$ cat src/rtl/melody_pkg.sv
// Shared types and note constants for the melody sequencer (melody_seq, melody_ram).
// The GAP state is only reached when melody_seq is built with MELODY_GAP_EN.
package melody_pkg;

  typedef enum logic [1:0] {
    IDLE = 2'd0,
    PLAY = 2'd1,
    GAP  = 2'd2
  } state_t;

  localparam int PITCH_W_DEF = 5;
  localparam int DUR_W_DEF   = 13;

  // clkgen divider values; a smaller value gives a higher tone
  localparam logic [PITCH_W_DEF-1:0] REST  = 5'd0;
  localparam logic [PITCH_W_DEF-1:0] D     = 5'd27;
  localparam logic [PITCH_W_DEF-1:0] E     = 5'd24;
  localparam logic [PITCH_W_DEF-1:0] Fis   = 5'd21;
  localparam logic [PITCH_W_DEF-1:0] G     = 5'd20;
  localparam logic [PITCH_W_DEF-1:0] A     = 5'd18;
  localparam logic [PITCH_W_DEF-1:0] B     = 5'd16;
  localparam logic [PITCH_W_DEF-1:0] C     = 5'd15;
  localparam logic [PITCH_W_DEF-1:0] Dhigh = 5'd13;

  typedef struct packed {
    logic [PITCH_W_DEF-1:0] pitch;
    logic [DUR_W_DEF-1:0]   dur;
  } note_t;

endpackage

$ cat src/rtl/melody_ram.sv
// Note memory: one synchronous write port, one asynchronous read port.
module melody_ram
  import melody_pkg::*;
#(
  parameter int  DEPTH = 32,
  parameter int  WIDTH = 18,
  localparam int AW    = $clog2(DEPTH)
) (
  input  logic             clk,
  input  logic             wr_en,
  input  logic [AW-1:0]    wr_addr,
  input  logic [WIDTH-1:0] wr_data,
  input  logic [AW-1:0]    rd_addr,
  output logic [WIDTH-1:0] rd_data
);

  logic [WIDTH-1:0] mem [DEPTH];

  always_ff @(posedge clk) begin
    if (wr_en) mem[wr_addr] <= wr_data;
  end

  assign rd_data = mem[rd_addr];

endmodule

$ cat src/rtl/melody_seq.sv
// Programmable melody sequencer driving the clkgen divider value from a note list.
// Define MELODY_GAP_EN to insert GAP_TICKS silent ticks between consecutive notes.
module melody_seq
  import melody_pkg::*;
#(
  parameter int  DEPTH     = 32,
  parameter int  PITCH_W   = 5,
  parameter int  DUR_W     = 13,
  parameter int  GAP_TICKS = 1,
  localparam int AW        = $clog2(DEPTH)
) (
  input  logic               clk,
  input  logic               reset,
  input  logic               tick,
  input  logic               wr_en,
  input  logic [AW-1:0]      wr_addr,
  input  logic [PITCH_W-1:0] wr_pitch,
  input  logic [DUR_W-1:0]   wr_dur,
  input  logic [AW:0]        len,
  input  logic               start,
  input  logic               stop,
  input  logic               loop,
  output logic [PITCH_W-1:0] pitch_o,
  output logic               note_valid,
  output logic               note_start,
  output logic [AW-1:0]      note_idx,
  output logic               busy,
  output logic               done
);

  if (DEPTH < 2 || (DEPTH & (DEPTH - 1)) != 0 || GAP_TICKS < 1) begin : g_param_check
    $error("melody_seq: DEPTH must be a power of two >= 2 and GAP_TICKS >= 1");
  end

  localparam logic [AW:0] LEN_MAX = (AW+1)'(DEPTH);

  state_t                     state, state_n;
  logic [DUR_W-1:0]           ctr, ctr_n, dur_r, dur_n, dur_last;
  logic [AW-1:0]              idx_n, idx_next, rd_addr;
  logic [PITCH_W-1:0]         pitch_n, rd_pitch;
  logic [DUR_W-1:0]           rd_dur;
  logic [PITCH_W+DUR_W-1:0]   rd_data;
  logic [AW:0]                len_eff;
  logic                       valid_n, start_n, busy_n, done_n;
  logic                       enter, last, note_end;
`ifdef MELODY_GAP_EN
  localparam logic [DUR_W-1:0] GAP_LAST = DUR_W'(GAP_TICKS - 1);
  logic                       wrap_r, wrap_n;
`endif

  melody_ram #(.DEPTH(DEPTH), .WIDTH(PITCH_W + DUR_W)) u_ram (
    .clk     (clk),
    .wr_en   (wr_en),
    .wr_addr (wr_addr),
    .wr_data ({wr_pitch, wr_dur}),
    .rd_addr (rd_addr),
    .rd_data (rd_data)
  );

  assign rd_pitch = rd_data[PITCH_W+DUR_W-1:DUR_W];
  assign rd_dur   = rd_data[DUR_W-1:0];

  // A stored duration of 0 plays like 1; len above DEPTH plays the whole memory
  assign len_eff  = (len > LEN_MAX) ? LEN_MAX : len;
  assign dur_last = (dur_r == '0) ? '0 : dur_r - DUR_W'(1);
  assign note_end = tick && (ctr == dur_last);
  assign last     = ({1'b0, note_idx} + (AW+1)'(1)) >= len_eff;
  assign idx_next = note_idx + AW'(1);

  always_comb begin
    state_n = state;
    ctr_n   = ctr;
    idx_n   = note_idx;
    pitch_n = pitch_o;
    dur_n   = dur_r;
    valid_n = note_valid;
    busy_n  = busy;
    start_n = 1'b0;
    done_n  = 1'b0;
    enter   = 1'b0;
    rd_addr = '0;
`ifdef MELODY_GAP_EN
    wrap_n  = wrap_r;
`endif
    if (state != IDLE && stop) begin
      state_n = IDLE;
      ctr_n   = '0;
      pitch_n = '0;
      valid_n = 1'b0;
      busy_n  = 1'b0;
      done_n  = 1'b1;
    end else begin
      case (state)
        IDLE: enter = start && !stop && (len_eff != '0);
        PLAY: begin
          if (tick) begin
            if (note_end) begin
              ctr_n   = '0;
              rd_addr = last ? '0 : idx_next;
              if (last && !loop) begin
                state_n = IDLE;
                pitch_n = '0;
                valid_n = 1'b0;
                busy_n  = 1'b0;
                done_n  = 1'b1;
              end else begin
`ifdef MELODY_GAP_EN
                // loop decision is already folded into wrap_n before the gap
                state_n = GAP;
                pitch_n = '0;
                valid_n = 1'b0;
                wrap_n  = last;
`else
                enter   = 1'b1;
`endif
              end
            end else begin
              ctr_n = ctr + DUR_W'(1);
            end
          end
        end
`ifdef MELODY_GAP_EN
        GAP: begin
          if (tick) begin
            if (ctr == GAP_LAST) begin
              rd_addr = wrap_r ? '0 : idx_next;
              enter   = 1'b1;
            end else begin
              ctr_n = ctr + DUR_W'(1);
            end
          end
        end
`endif
        default: state_n = IDLE;
      endcase
    end
    // Note entry: latch pitch/duration of rd_addr as it stands this cycle
    if (enter) begin
      state_n = PLAY;
      ctr_n   = '0;
      idx_n   = rd_addr;
      pitch_n = rd_pitch;
      dur_n   = rd_dur;
      valid_n = (rd_pitch != '0);
      busy_n  = 1'b1;
      start_n = 1'b1;
    end
  end

  always_ff @(posedge clk) begin
    if (reset) begin
      state      <= IDLE;
      ctr        <= '0;
      note_idx   <= '0;
      pitch_o    <= '0;
      note_valid <= 1'b0;
      note_start <= 1'b0;
      busy       <= 1'b0;
      done       <= 1'b0;
`ifdef MELODY_GAP_EN
      wrap_r     <= 1'b0;
`endif
    end else begin
      state      <= state_n;
      ctr        <= ctr_n;
      note_idx   <= idx_n;
      pitch_o    <= pitch_n;
      note_valid <= valid_n;
      note_start <= start_n;
      busy       <= busy_n;
      done       <= done_n;
`ifdef MELODY_GAP_EN
      wrap_r     <= wrap_n;
`endif
    end
  end

  always_ff @(posedge clk) begin
    dur_r <= dur_n;
  end

endmodule
$ cat config.mk
export PLATFORM = asap7
export DESIGN_NAME = melody_seq
export DESIGN_NICKNAME = d
export VERILOG_FILES = /design/src/rtl/melody_pkg.sv /design/src/rtl/melody_ram.sv /design/src/rtl/melody_seq.sv
export SDC_FILE = /design/constraint.sdc
export NUM_CORES = 1
export LEC_CHECK = 0
export BUFFER_PORTS_ARGS = -buffer_cell BUFx2_ASAP7_75t_R
export CAP_MARGIN = 5
export CORE_MARGIN = 2
export CORE_UTILIZATION = 55
export CORNER = WC
export DETAILED_ROUTE_END_ITERATION = 6
export PLACE_DENSITY = 0.78
export REMOVE_ABC_BUFFERS = 1
export SETUP_SLACK_MARGIN = 40.0
export SLEW_MARGIN = 5
export SYNTH_ARGS = -nofsm -noshare
export SYNTH_HDL_FRONTEND = slang
export SYNTH_SLANG_ARGS = --single-unit
$ cat constraint.sdc
# times in ps, capacitances in fF
create_clock -name clk -period 1930 [get_ports clk]
set_input_delay 482.5 -clock clk [delete_from_list [all_inputs] [get_ports clk]]
set_output_delay 482.5 -clock clk [all_outputs]
set_load 10 [all_outputs]
# [Word level (Yosys, flattened, before mapping)]
# Memory sizes are Yosys's and may differ from the RTL's.
# Cells that the tools add are included.
[totals] out_inout_bits=14 input_bits=36 ramBits=576 mem_count=1 ff_bits=42
[memory_table] memory="u_ram.mem" depth=32 width=18 read_ports=1 rd_clocked_by_memory_dff=0 wr=1 line="melody_ram.sv:17" source="logic [WIDTH-1:0] mem [DEPTH];"
[classes] reduce_logical=21 n_lt_le_gt_ge=2 add_sub_neg=4 bitwise=1 muxes=40 n_eq_ne=9
[ops] operator="two-way mux 5 bit" count=11
[ops] operator="two-way mux 13 bit" count=2
[ops] operator="two-way mux 1 bit" count=21
[ops] operator="adder 13 x 1 -> 13 bit (second input constant)" count=1
[ops] operator="== test 13 bit" count=1
[ops] operator="zero test 13 bit" count=1
[ops] operator="subtractor 13 x 1 -> 13 bit (second input constant)" count=1
[ops] operator="inequality test 4 bit (second input constant)" count=3
[ops] operator="AND reduction 4 bit" count=3
[ops] operator="nonzero test 3 bit" count=4
[ops] operator="adder 5 x 1 -> 6 bit (second input constant)" count=1
[ops] operator="greater-or-equal comparator 6 bit" count=1
[ops] operator="greater-than comparator 6 bit (second input constant)" count=1
[ops] operator="two-way mux 2 bit" count=3
[ops] operator="two-way mux 6 bit" count=1
[ops] operator="inequality test 2 bit (second input constant)" count=3
[ops] operator="nonzero test 6 bit" count=1
[ops] operator="adder 5 x 1 -> 5 bit (second input constant)" count=1
[ops] operator="logical AND 1 bit" count=5
[ops] operator="nonzero test 5 bit" count=1
[ops] operator="one-hot mux 2 bit (2 select lines)" count=1
[ops] operator="inequality test 3 bit (second input constant)" count=1
[ops] operator="OR reduction 3 bit" count=1
[ops] operator="== test 2 x 1 -> 1 bit (second input constant)" count=1
[ops] operator="6 further kinds" count=7

# [Depth between registers and ports, before layout]
# Gate-level depths: netlist (run 1).
[depth] word_depth=11 depth_mapped=20 depth_no_buf=13

# [By module]
# From an unflattened synthesis (run 1), not the netlist that was laid out.
[unflattened] hier_cells=3417 area_unflattened_um2=425.867
[modules_own_cells] module="melody_ram" n_inst=1 area_per_inst_um2=384.999 seq_area_each_um2=167.962 cells_each=3078
[modules_own_cells] module="melody_seq" n_inst=1 area_per_inst_um2=40.868 seq_area_each_um2=11.664 cells_each=339

# [Worst setup path before layout (run 1)]
# No wires, ideal clock.
[synth_path] path_kind="input port to flip-flop" startpoint="in len[5]" endpoint="reg note_idx[2]" slack_ps=676.3 t_required_ps=1901.8 cell_stages=15 arrival_time_ps=1225.5 setup_time_ps=28.2 n_path_buf=5 path_cell_list="BUFx2 -> INVx1 -> OA211x2 -> OAI21x1 -> AO221x1 -> AO32x1 -> OA21x2 -> BUFx2 -> AOI211x1 -> AND2x2 -> BUFx2 -> BUFx2 -> BUFx2 -> AO21x1 -> AND2x2"
[synth_between] elab_chain_len=9 elab_cells_between_ends=16
[synth_rtl] item="from (decl)" line="melody_seq.sv:19" source="input logic [AW:0] len,"
[synth_rtl] item="greater-than comparator 6 bit" line="melody_seq.sv:64" source="assign len_eff = (len > LEN_MAX) ? LEN_MAX : len;"
[synth_rtl] item="two-way mux 6 bit (*)" line="melody_seq.sv:64"
[synth_rtl] item="greater-or-equal comparator 6 bit" line="melody_seq.sv:67" source="assign last = ({1'b0, note_idx} + (AW+1)'(1)) >= len_eff;"
[synth_rtl] item="logical AND 1 bit" line="melody_seq.sv:100" source="if (last && !loop) begin"
[synth_rtl] item="two-way mux 1 bit" line="melody_seq.sv:100"
[synth_rtl] item="two-way mux 1 bit" line="melody_seq.sv:97" source="if (note_end) begin"
[synth_rtl] item="two-way mux 1 bit" line="melody_seq.sv:96" source="if (tick) begin"
[synth_rtl] item="one-hot mux 1 bit (2 select lines)" line="melody_seq.sv:93" source="case (state)"
[synth_rtl] item="two-way mux 1 bit" line="melody_seq.sv:85" source="if (state != IDLE && stop) begin"
[synth_rtl] item="to (signal assigned)" line="melody_seq.sv:166" source="note_idx <= idx_n;"
[synth_rtl] item="to (decl)" line="melody_seq.sv:26" source="output logic [AW-1:0] note_idx,"
# Every way passes the cells marked *; elsewhere a longest branch is shown, timed or not.
# A chain may end at the register's enable or synchronous reset.

# [Worst setup path after layout (run 1)]
[layout_path] startpoint="in len[5]" endpoint="reg dur_r[8]"
[layout_between] elab_chain_len=9 elab_cells_between_ends=17
[layout_rtl] item="greater-than comparator 6 bit" line="melody_seq.sv:64"
[layout_rtl] item="two-way mux 6 bit (*)" line="melody_seq.sv:64"
[layout_rtl] item="greater-or-equal comparator 6 bit" line="melody_seq.sv:67"
[layout_rtl] item="two-way mux 5 bit / logical AND 1 bit (equally long branches)" line="melody_seq.sv:99, melody_seq.sv:100"
[layout_rtl] item="two-way mux 5 bit / two-way mux 1 bit (equally long branches)" line="melody_seq.sv:97, melody_seq.sv:100"
[layout_rtl] item="two-way mux 5 bit / two-way mux 1 bit (equally long branches)" line="melody_seq.sv:96, melody_seq.sv:97"
[layout_rtl] item="two-way mux 5 bit / two-way mux 1 bit (equally long branches)" line="melody_seq.sv:93, melody_seq.sv:96"
[layout_rtl] item="two-way mux 5 bit / one-hot mux 1 bit (2 select lines) (equally long branches)" line="melody_seq.sv:85, melody_seq.sv:93"
[layout_rtl] item="memory (32 x 18 bit) / two-way mux 1 bit (equally long branches)"
[layout_rtl] item="to (signal assigned)" line="melody_seq.sv:179" source="dur_r <= dur_n;"
[layout_rtl] item="to (decl)" line="melody_seq.sv:38" source="logic [DUR_W-1:0] ctr, ctr_n, dur_r, dur_n, dur_last;"
# Marked as above.

==> impl_metrics.toml, run 1 <==
[outcome]
status = "finished clean"

[floorplan]
die_w_um = 32.42
fp.dieH_um = 32.42
rows = 104
initial_core_util = 0.5581
die_area_um2 = 1051
ios = 50
core_area_um2 = 796.1

[synthesis]
yosysWarnings = 1
syn_inst = 3440
synth_area_um2 = 444.3
ys_types = 40
synth-seq-cells = 616
synth-async-reset-ratio = 0
seq_area_frac_synth = 0.4043
synth_ff_type = "DFFHQNx1"
avgSynthCellArea_um2 = 0.1292

[cells_and_area]
diodes = 0
drive_gt1_frac = 0.2425
layout.nets = 3306
regArea_um2 = 179.6
fillers = 3760
multiInputGateArea_um2 = 234.5
final_area_um2 = 451.6
layout.cells.non_filler = 3556
area_growth_pct = 1.657

[timing]
hold_slack_ps = 103.6
fmax_ghz = 0.7111
fin_skew_ps = 15.28
finalHoldViolCount = 0
finalCritPeriodShare = 0.7286
tightest_slew_ps = 305.4
setup_violations = 0
slew_headroom = 0.04574
rsz0062_at_grt = "no"
fin_crit_ps = 1406
tns_ps = 0
drv_slew = 0

[setup_path]
critPathCaptureType = "flip-flop"
cp_max_fo = 90
regToRegSetupSlack_ps = 585
critical_path_required_ps = 2034
r2r_end = "dur_r[12]"
rr_worst_depth = 15
crit_type = "primary input to flip-flop"
worstSetupStartpoint = "len[5]"
crit_path_start_kind = "primary input"
r2r_start = "dur_r[0]"
worstPathArrival_ps = 1511

[route]
wl_per_cell_um = 2.834
wl_m2_mm = 3.727
wl_m3_mm = 4.774
route.m4.wl_mm = 1.394
viasPerCell = 8.510
vias = 30260
drtIter0Drc = 694
routed_wl_mm = 10.08
ant_nets = 0
route.detailed.drc = 0
firstDrtPassIters = 4

[place]
dpl_cell_area_um2 = 436.9
place_hpwl_mm = 6.396
port_buffers = 49
placed_cells = 3493
gp_congestion = 0.6018

[clocking]
worstSkewPairLatency_ps = 136
cts_tree = "done"
numCtsBuffers = 36
clkSlewWorstSetupHoldPaths_ps = 23
ctsResizeCount = 0
root_buffer = "BUFx8"
holdBufCountCts = 0
clockBufferDepth = 3
cts_sinks = 616
htreeDepth = 2
postCtsSetupBuffers = 0

[power]
peakVddDrop_uv = 705.7
p_leak_nw = 4943
p_per_area_nw_per_um2 = 2007
total_power_uw = 906.5

[grt]
grt-ovfl-total = 0
grt_pass1_vias = 26880
grt_pass1_wl_mm = 15.14
grt_max_degree = 98
grt_use_total = 0.1120

[worst_hold_path]
whs_path_depth = 2
min_to = "pitch_o[1]"
holdCritStartpoint = "pitch_o[1]"
hp-class = "flip-flop to flip-flop"

[run]
cap_violations = 0
[state kept, by name, indices dropped and copies added (netlist names)]
register	flops
busy	1
ctr	13
done	1
dur_r	13
note_idx	5
note_start	1
note_valid	1
pitch_o	5
u_ram.mem	576
[metal layers]
layer  vias to the layer above  track usage
M1                       11360            -
M2                       16490       0.2754
M3                        2244       0.2255
M4                         176      0.02640
M5                           2      0.01590
M6                           0            0
M7                           -            0
[logic make-up after synthesis]
logic type,count (synthesis),synth area share
compound gates,1236,0.3007
xor+xnor,20,0.007220
buf+inv,473,0.06787
flops,616,0.4043
simple gates,1095,0.2199
[critical path, cell delays in order]
cell      delay (ps)
BUFx2             38
INVx1             30
OA211x2           62
OAI21x1           14
AO221x1           50
AO32x1            60
OA21x2           104
BUFx2            135
AOI211x1         141
BUFx6f            93
AO211x2           56
OA211x2           54
AOI211x1          27
AO31x2            49
AO22x1            34
AO21x1            28
[report_power, final]
part / total, mW / switching, mW / internal (mW)
Combinational: 0.217 / 0.0821 / 0.132
Clock: 0.221 / 0.103 / 0.118
Sequential: 0.469 / 0.0527 / 0.414
[metrics by stage]
stage / setup slack, ps / utilization
finish: 523.8 / 0.5673
global route: 515.3 / 0.5673
CTS: 559.6 / 0.5673
global placement: 456.0 / 0.5488
floorplan: -166.5 / -
detailed placement: 424.1 / 0.5488
[synthesized netlist by cell type (all sizes together) (27+ instances only)]
cell | n | area share
OA21 | 78 | 0.018
BUF | 312 | 0.052
NOR2 | 594 | 0.12
NAND2 | 84 | 0.017
AOI211 | 27 | 0.011
DFFHQN | 616 | 0.40
INV | 161 | 0.016
AND2 | 105 | 0.021
AO21 | 769 | 0.15
AO211 | 63 | 0.033
OR3 | 61 | 0.012
AND3 | 44 | 0.0087
OR2 | 157 | 0.031
OA211 | 175 | 0.046
OAI21 | 31 | 0.0081
[area by class of cell]
class,instances,area share
Clock buffer,59,0.03112
Clock inverter,4,0.001517
Sequential cell,616,0.3977
Inverter,161,0.01559
Tap cell,261,0.01685
Timing Repair Buffer,104,0.01792
Multi-Input combinational cell,2351,0.5193
[cells in the final DEF, fill, tap and decap left out, drive strengths merged, types with 11 or more instances in the layout]
cell / count
AOI211: 27
AOI21: 19
AO21: 769
AND4: 15
OA211: 175
XNOR2: 11
AO221: 14
OA21: 78
AO31: 12
NAND2: 84
AO211: 63
BUF: 163
OR3: 61
NOR2: 594
INV: 164
OAI21: 31
AND2: 105
OR2: 157
DFFHQN: 616
AND3: 44
[worst max-delay path by stage]
stage / slack, ps / endpoint / cells after the start
6_report: 524 / dur_r[8] / 16
5_1_grt: 515 / dur_r[8] / 16
4_1_cts: 560 / dur_r[3] / 16
3_5_place_dp: 424 / dur_r[3] / 16
3_3_place_gp: 456 / dur_r[3] / 16
2_1_floorplan: -167 / note_valid / 13
(Power assumes the default switching activity.)
==> run 2, diff against run 1 <==
Clock period 1930 ps to 1320 ps, I/O delays scaled along.
==> run 2 against run 1 <==
  * Sequential cell count unchanged
  * Wire length increased by 0.31%
  * Register-to-register slack worse by 420 ps
  * Critical endpoint is now dur_r[1]
  * Largest cell class unchanged
  * Largest power group unchanged
==> impl_metrics.toml, run 2 (synthesis results as in run 1) <==
[grt]
grt_pass1_wl_mm = 15.05
grt-ovfl-total = 0
grt_pass1_vias = 26770
grt_use_total = 0.1116
grt_max_degree = 64

[floorplan]
fp.dieH_um = 32.42
initial_core_util = 0.5581
ios = 50
rows = 104
core_area_um2 = 796.1
die_area_um2 = 1051
die_w_um = 32.42

[cells_and_area]
diodes = 0
post-route-util = 0.5702
largest_reg_flops = 576
final_area_um2 = 453.9
final_cell_mix = "766 x AO21x1, 616 x DFFHQNx1, 594 x NOR2x1"
largest-register = "u_ram.mem"
layout.nets = 3328
reg_top3 = "u_ram.mem x576, ctr x13, dur_r x13"
area_growth_pct = 2.169
drive_gt1_frac = 0.2475
layout_commonest_cell = "AO21x1"

[power]
p_leak_nw = 5019
p_per_area_nw_per_um2 = 2929
power.internal_uw = 976.6
p_clk_frac = 0.247
p_sw_uw = 348.1
seqPwrFrac = 0.514
combPwrFrac = 0.239
peakVddDrop_uv = 1104
p_sw_frac = 0.2618

[clocking]
clkSlewWorstSetupHoldPaths_ps = 23
holdBufCountCts = 0
worstSkewPairLatency_ps = 134
htreeDepth = 2
cts_sinks = 616
root_buffer = "BUFx8"
postCtsSetupBuffers = 0
clockBufferDepth = 3
cts_tree = "done"
ctsResizeCount = 0
numCtsBuffers = 36

[route]
ant_nets = 0
vias = 30520
wl_m3_mm = 4.802
routed.top_layer = "M7"
route.m4.wl_mm = 1.381
wl_per_cell_um = 2.825
route.detailed.drc = 0
wl_m2_mm = 3.738
firstDrtPassIters = 4
routed_wl_mm = 10.11
viasPerCell = 8.529
drtIter0Drc = 938

[run]
cap_violations = 0

[timing]
fmax_ghz = 0.8650
rsz0062_at_grt = "no"
setup_violations = 0
drv_slew = 0
finalHoldViolCount = 0
fin_skew_ps = 13.27
fin_crit_ps = 1156
tightest_slew_ps = 263.5
slew_headroom = 0.1765
finalCritPeriodShare = 0.8758

[setup_path]
critical_path_required_ps = 1423
crit_family = "simple AND/OR/NAND/NOR gates"
cpMaxStageDelayCell = "DFFHQNx1"
crit_type = "flip-flop to flip-flop"
cp_max_fo = 42
path_cells = "AND4x1 > BUFx2 > AND5x1 > AO21x1 > XNOR2x2 > OR5x1 > OR3x1 > AO21x2 > BUFx3 > OR2x2 > AO21x1 > OA211x2 > OR3x1 > OAI21x1 > AO221x1"
slowest_delay_ps = 128
critPathCaptureType = "flip-flop"
path_buf_inv = 2
crit_path_start_kind = "flip-flop"
worstPathArrival_ps = 1259

[place]
dpl_cell_area_um2 = 439.1
gp_congestion = 0.6088
place_hpwl_mm = 6.699
port_buffers = 49

[outcome]
status = "finished clean"

[worst_hold_path]
hp-class = "flip-flop to flip-flop"
==> run 2: cell types whose count changed in the layout (fill, tap and decap cells not counted), sizes merged <==
cell | previous run | this run
BUF | 163 | 183
CKINVDC | 1 | 0
INV | 164 | 167
==> run 2: final timing paths <==
| kind | startpoint | to | slack, ps | cells past startpoint |
|---|---|---|---|---|
| max | dur_r[0] | dur_r[1] | 164 | 15 |
| min reg2reg | u_ram.mem[16][8] | u_ram.mem[16][8] | 106 | 2 |
| min | u_ram.mem[16][8] | u_ram.mem[16][8] | 106 | 2 |
| max reg2reg | dur_r[0] | dur_r[1] | 164 | 15 |
==> run 2: area by class of cell <==
class,count,area (um^2)
Clock buffer,57,14.36
Timing Repair Buffer,126,10.26
Clock inverter,6,0.4811
Tap cell,261,7.611
Multi-Input combinational cell,2351,234.5
Sequential cell,616,179.6
Inverter,161,7.042
Fill cell,3781,342.1
==> run 2: power by group through the flow <==
| stage | clock network, mW | logic, mW | registers, mW |
|---|---|---|---|
| after global placement | 0 | 0.309 | 0.694 |
| after floorplan | 0 | 0.278 | 0.686 |
| after detailed placement | 0 | 0.313 | 0.696 |
| final | 0.328 | 0.318 | 0.684 |
| after CTS | 0.328 | 0.316 | 0.684 |
| after global routing | 0.341 | 0.332 | 0.690 |
==> run 2: worst reg2reg max path, stage by stage (launching register included) <==
cell	delay, ps
DFFHQNx1	128
AND4x1	101
BUFx2	78
AND5x1	72
AO21x1	43
XNOR2x2	66
OR5x1	100
OR3x1	60
AO21x2	93
BUFx3	107
OR2x2	72
AO21x1	34
OA211x2	53
OR3x1	50
OAI21x1	21
AO221x1	46
==> run 2: stage by stage <==
stage               cells  TNS (ps)  hold WS, ps  worst slack (ps)  total power, mW
floorplan            3128     -8780        100.6            -624.0           0.9640
finish               3578         0        106.0             163.9            1.330
CTS                  3578         0        106.0             183.4            1.328
global placement     3515         0        104.8             137.0            1.003
global route         3578         0        108.6             141.1            1.363
detailed placement   3515         0        104.7             124.6            1.009
==> run 2: layer usage <==
metal	global-route usage	vias up
M5	0.01522	4
M7	0	-
M2	0.2734	16640
M4	0.02801	163
M3	0.2244	2307
M1	-	11400
M6	0	2
==> run 3, diff against run 2 <==
Settings changed: BUFFER_PORTS_ARGS -buffer_cell BUFx2_ASAP7_75t_R to -buffer_cell BUFx4_ASAP7_75t_R, CORE_ASPECT_RATIO set to 2.
==> run 3 against run 2 <==
  * Register-to-register slack worse by 34 ps
  * Maximum frequency down 2.9%
  * Via count is 3.1% lower
  * Total power fell by 1.6%
  * Critical endpoint is now dur_r[3]
  * Design area up 0.20%
==> impl_metrics.toml, run 3 (synthesis results as in run 1) <==
[cells_and_area]
layout.cells.non_filler = 3605
final_area_um2 = 454.8
regArea_um2 = 179.6
fillers = 4043
layout_commonest_cell = "AO21x1"
reg_top3 = "u_ram.mem x576, ctr x13, dur_r x13"
diodes = 0
multiInputGateArea_um2 = 234.5
largest-register = "u_ram.mem"
layout.nets = 3324
post-route-util = 0.5682
area_growth_pct = 2.376
drive_gt1_frac = 0.2457
final_cell_mix = "766 x AO21x1, 616 x DFFHQNx1, 594 x NOR2x1"
largest_reg_flops = 576

[floorplan]
initial_core_util = 0.5550
die_w_um = 24.10
fp.dieH_um = 44.19
ios = 50
die_area_um2 = 1065
core_area_um2 = 800.6
rows = 148

[route]
ant_nets = 0
wl_per_cell_um = 2.914
vias = 29570
route.detailed.drc = 0
routed_wl_mm = 10.51
firstDrtPassIters = 6
drtIter0Drc = 709
viasPerCell = 8.201

[clocking]
worstSkewPairLatency_ps = 149
root_buffer = "BUFx8"
htreeDepth = 1
cts_sinks = 616
holdBufCountCts = 0
clkSlewWorstSetupHoldPaths_ps = 28
postCtsSetupBuffers = 0
cts_tree = "done"
clockBufferDepth = 3
numCtsBuffers = 29
ctsResizeCount = 0

[power]
p_leak_nw = 5028
p_per_area_nw_per_um2 = 2877
peakVddDrop_uv = 1405

[timing]
rsz0062_at_grt = "no"
setup_violations = 0
drv_slew = 0
fmax_ghz = 0.8403
fin_skew_ps = 17.18
finalCritPeriodShare = 0.9016
tightest_slew_ps = 282.2
slew_headroom = 0.1182
finalHoldViolCount = 0
fin_crit_ps = 1190

[place]
gp_congestion = 0.6368
placed_cells = 3553
place_hpwl_mm = 7.164
port_buffers = 49
dpl_cell_area_um2 = 441.5

[grt]
grt_pass1_vias = 26520
grt-ovfl-total = 0
grt_pass1_wl_mm = 15.38
grt_max_degree = 77
grt_use_total = 0.1138

[setup_path]
cp_max_fo = 23
worstSetupStartpoint = "dur_r[0]"
critical_path_required_ps = 1458
worstPathArrival_ps = 1328
critPathCaptureType = "flip-flop"
crit_type = "flip-flop to flip-flop"
r2r_start = "dur_r[0]"
crit_path_start_kind = "flip-flop"

[worst_hold_path]
holdCritStartpoint = "pitch_o[1]"
hp-class = "flip-flop to flip-flop"

[outcome]
status = "finished clean"

[run]
cap_violations = 0
-- run 3: metal layers --
metal / vias to the layer above / track usage / routed length, um
M1: 11390 / - / -
M2: 16170 / 0.2239 / 3314
M3: 1748 / 0.2703 / 5791
M4: 244 / 0.01518 / 926
M5: 10 / 0.03232 / 431
M6: 12 / 0.0005750 / 7
M7: - / 0.003096 / 33
-- run 3: final timing paths --
path         depth (start not counted)  slack [ps]         end
max                                 14         130    dur_r[3]
min                                  2         100  pitch_o[1]
max reg2reg                         14         130    dur_r[3]
min reg2reg                          2         100  pitch_o[1]
-- run 3: area by class of cell --
| type | count | area share |
|---|---|---|
| Multi-Input combinational cell | 2351 | 0.5156 |
| Sequential cell | 616 | 0.3949 |
| Clock buffer | 46 | 0.02750 |
| Timing Repair Buffer | 129 | 0.02568 |
| Tap cell | 296 | 0.01898 |
| Inverter | 161 | 0.01548 |
| Clock inverter | 6 | 0.001795 |
-- run 3: worst max-delay path, cell delays in order (launching register included) --
cell      delay [ps]
DFFHQNx1         141
AND4x1           101
BUFx2             80
OA211x2           65
AOI211x1          57
OR4x1             75
OR4x1             54
OR3x1             71
AOI211x1          96
AND2x2           151
BUFx2            116
AOI211x1          48
AO31x2            42
AO22x1            38
AO21x1            34
-- run 3: through the flow --
step           power, mW  hold slack, ps  setup WS, ps  TNS, ps
2_1_floorplan     0.9640           100.6        -624.0    -8780
3_3_place_gp       1.008           99.73         125.6        0
3_5_place_dp       1.012           99.45         116.2        0
4_1_cts            1.307           99.47         152.0        0
5_1_grt            1.340           103.8         124.0        0
6_report           1.308           99.75         129.9        0
-- run 3: report_power, final --
| part | switching, mW | total [mW] | internal (mW) |
|---|---|---|---|
| Clock | 0.147 | 0.306 | 0.159 |
| Combinational | 0.122 | 0.319 | 0.194 |
| Sequential | 0.0765 | 0.683 | 0.605 |
| Total | 0.345 | 1.31 | 0.958 |
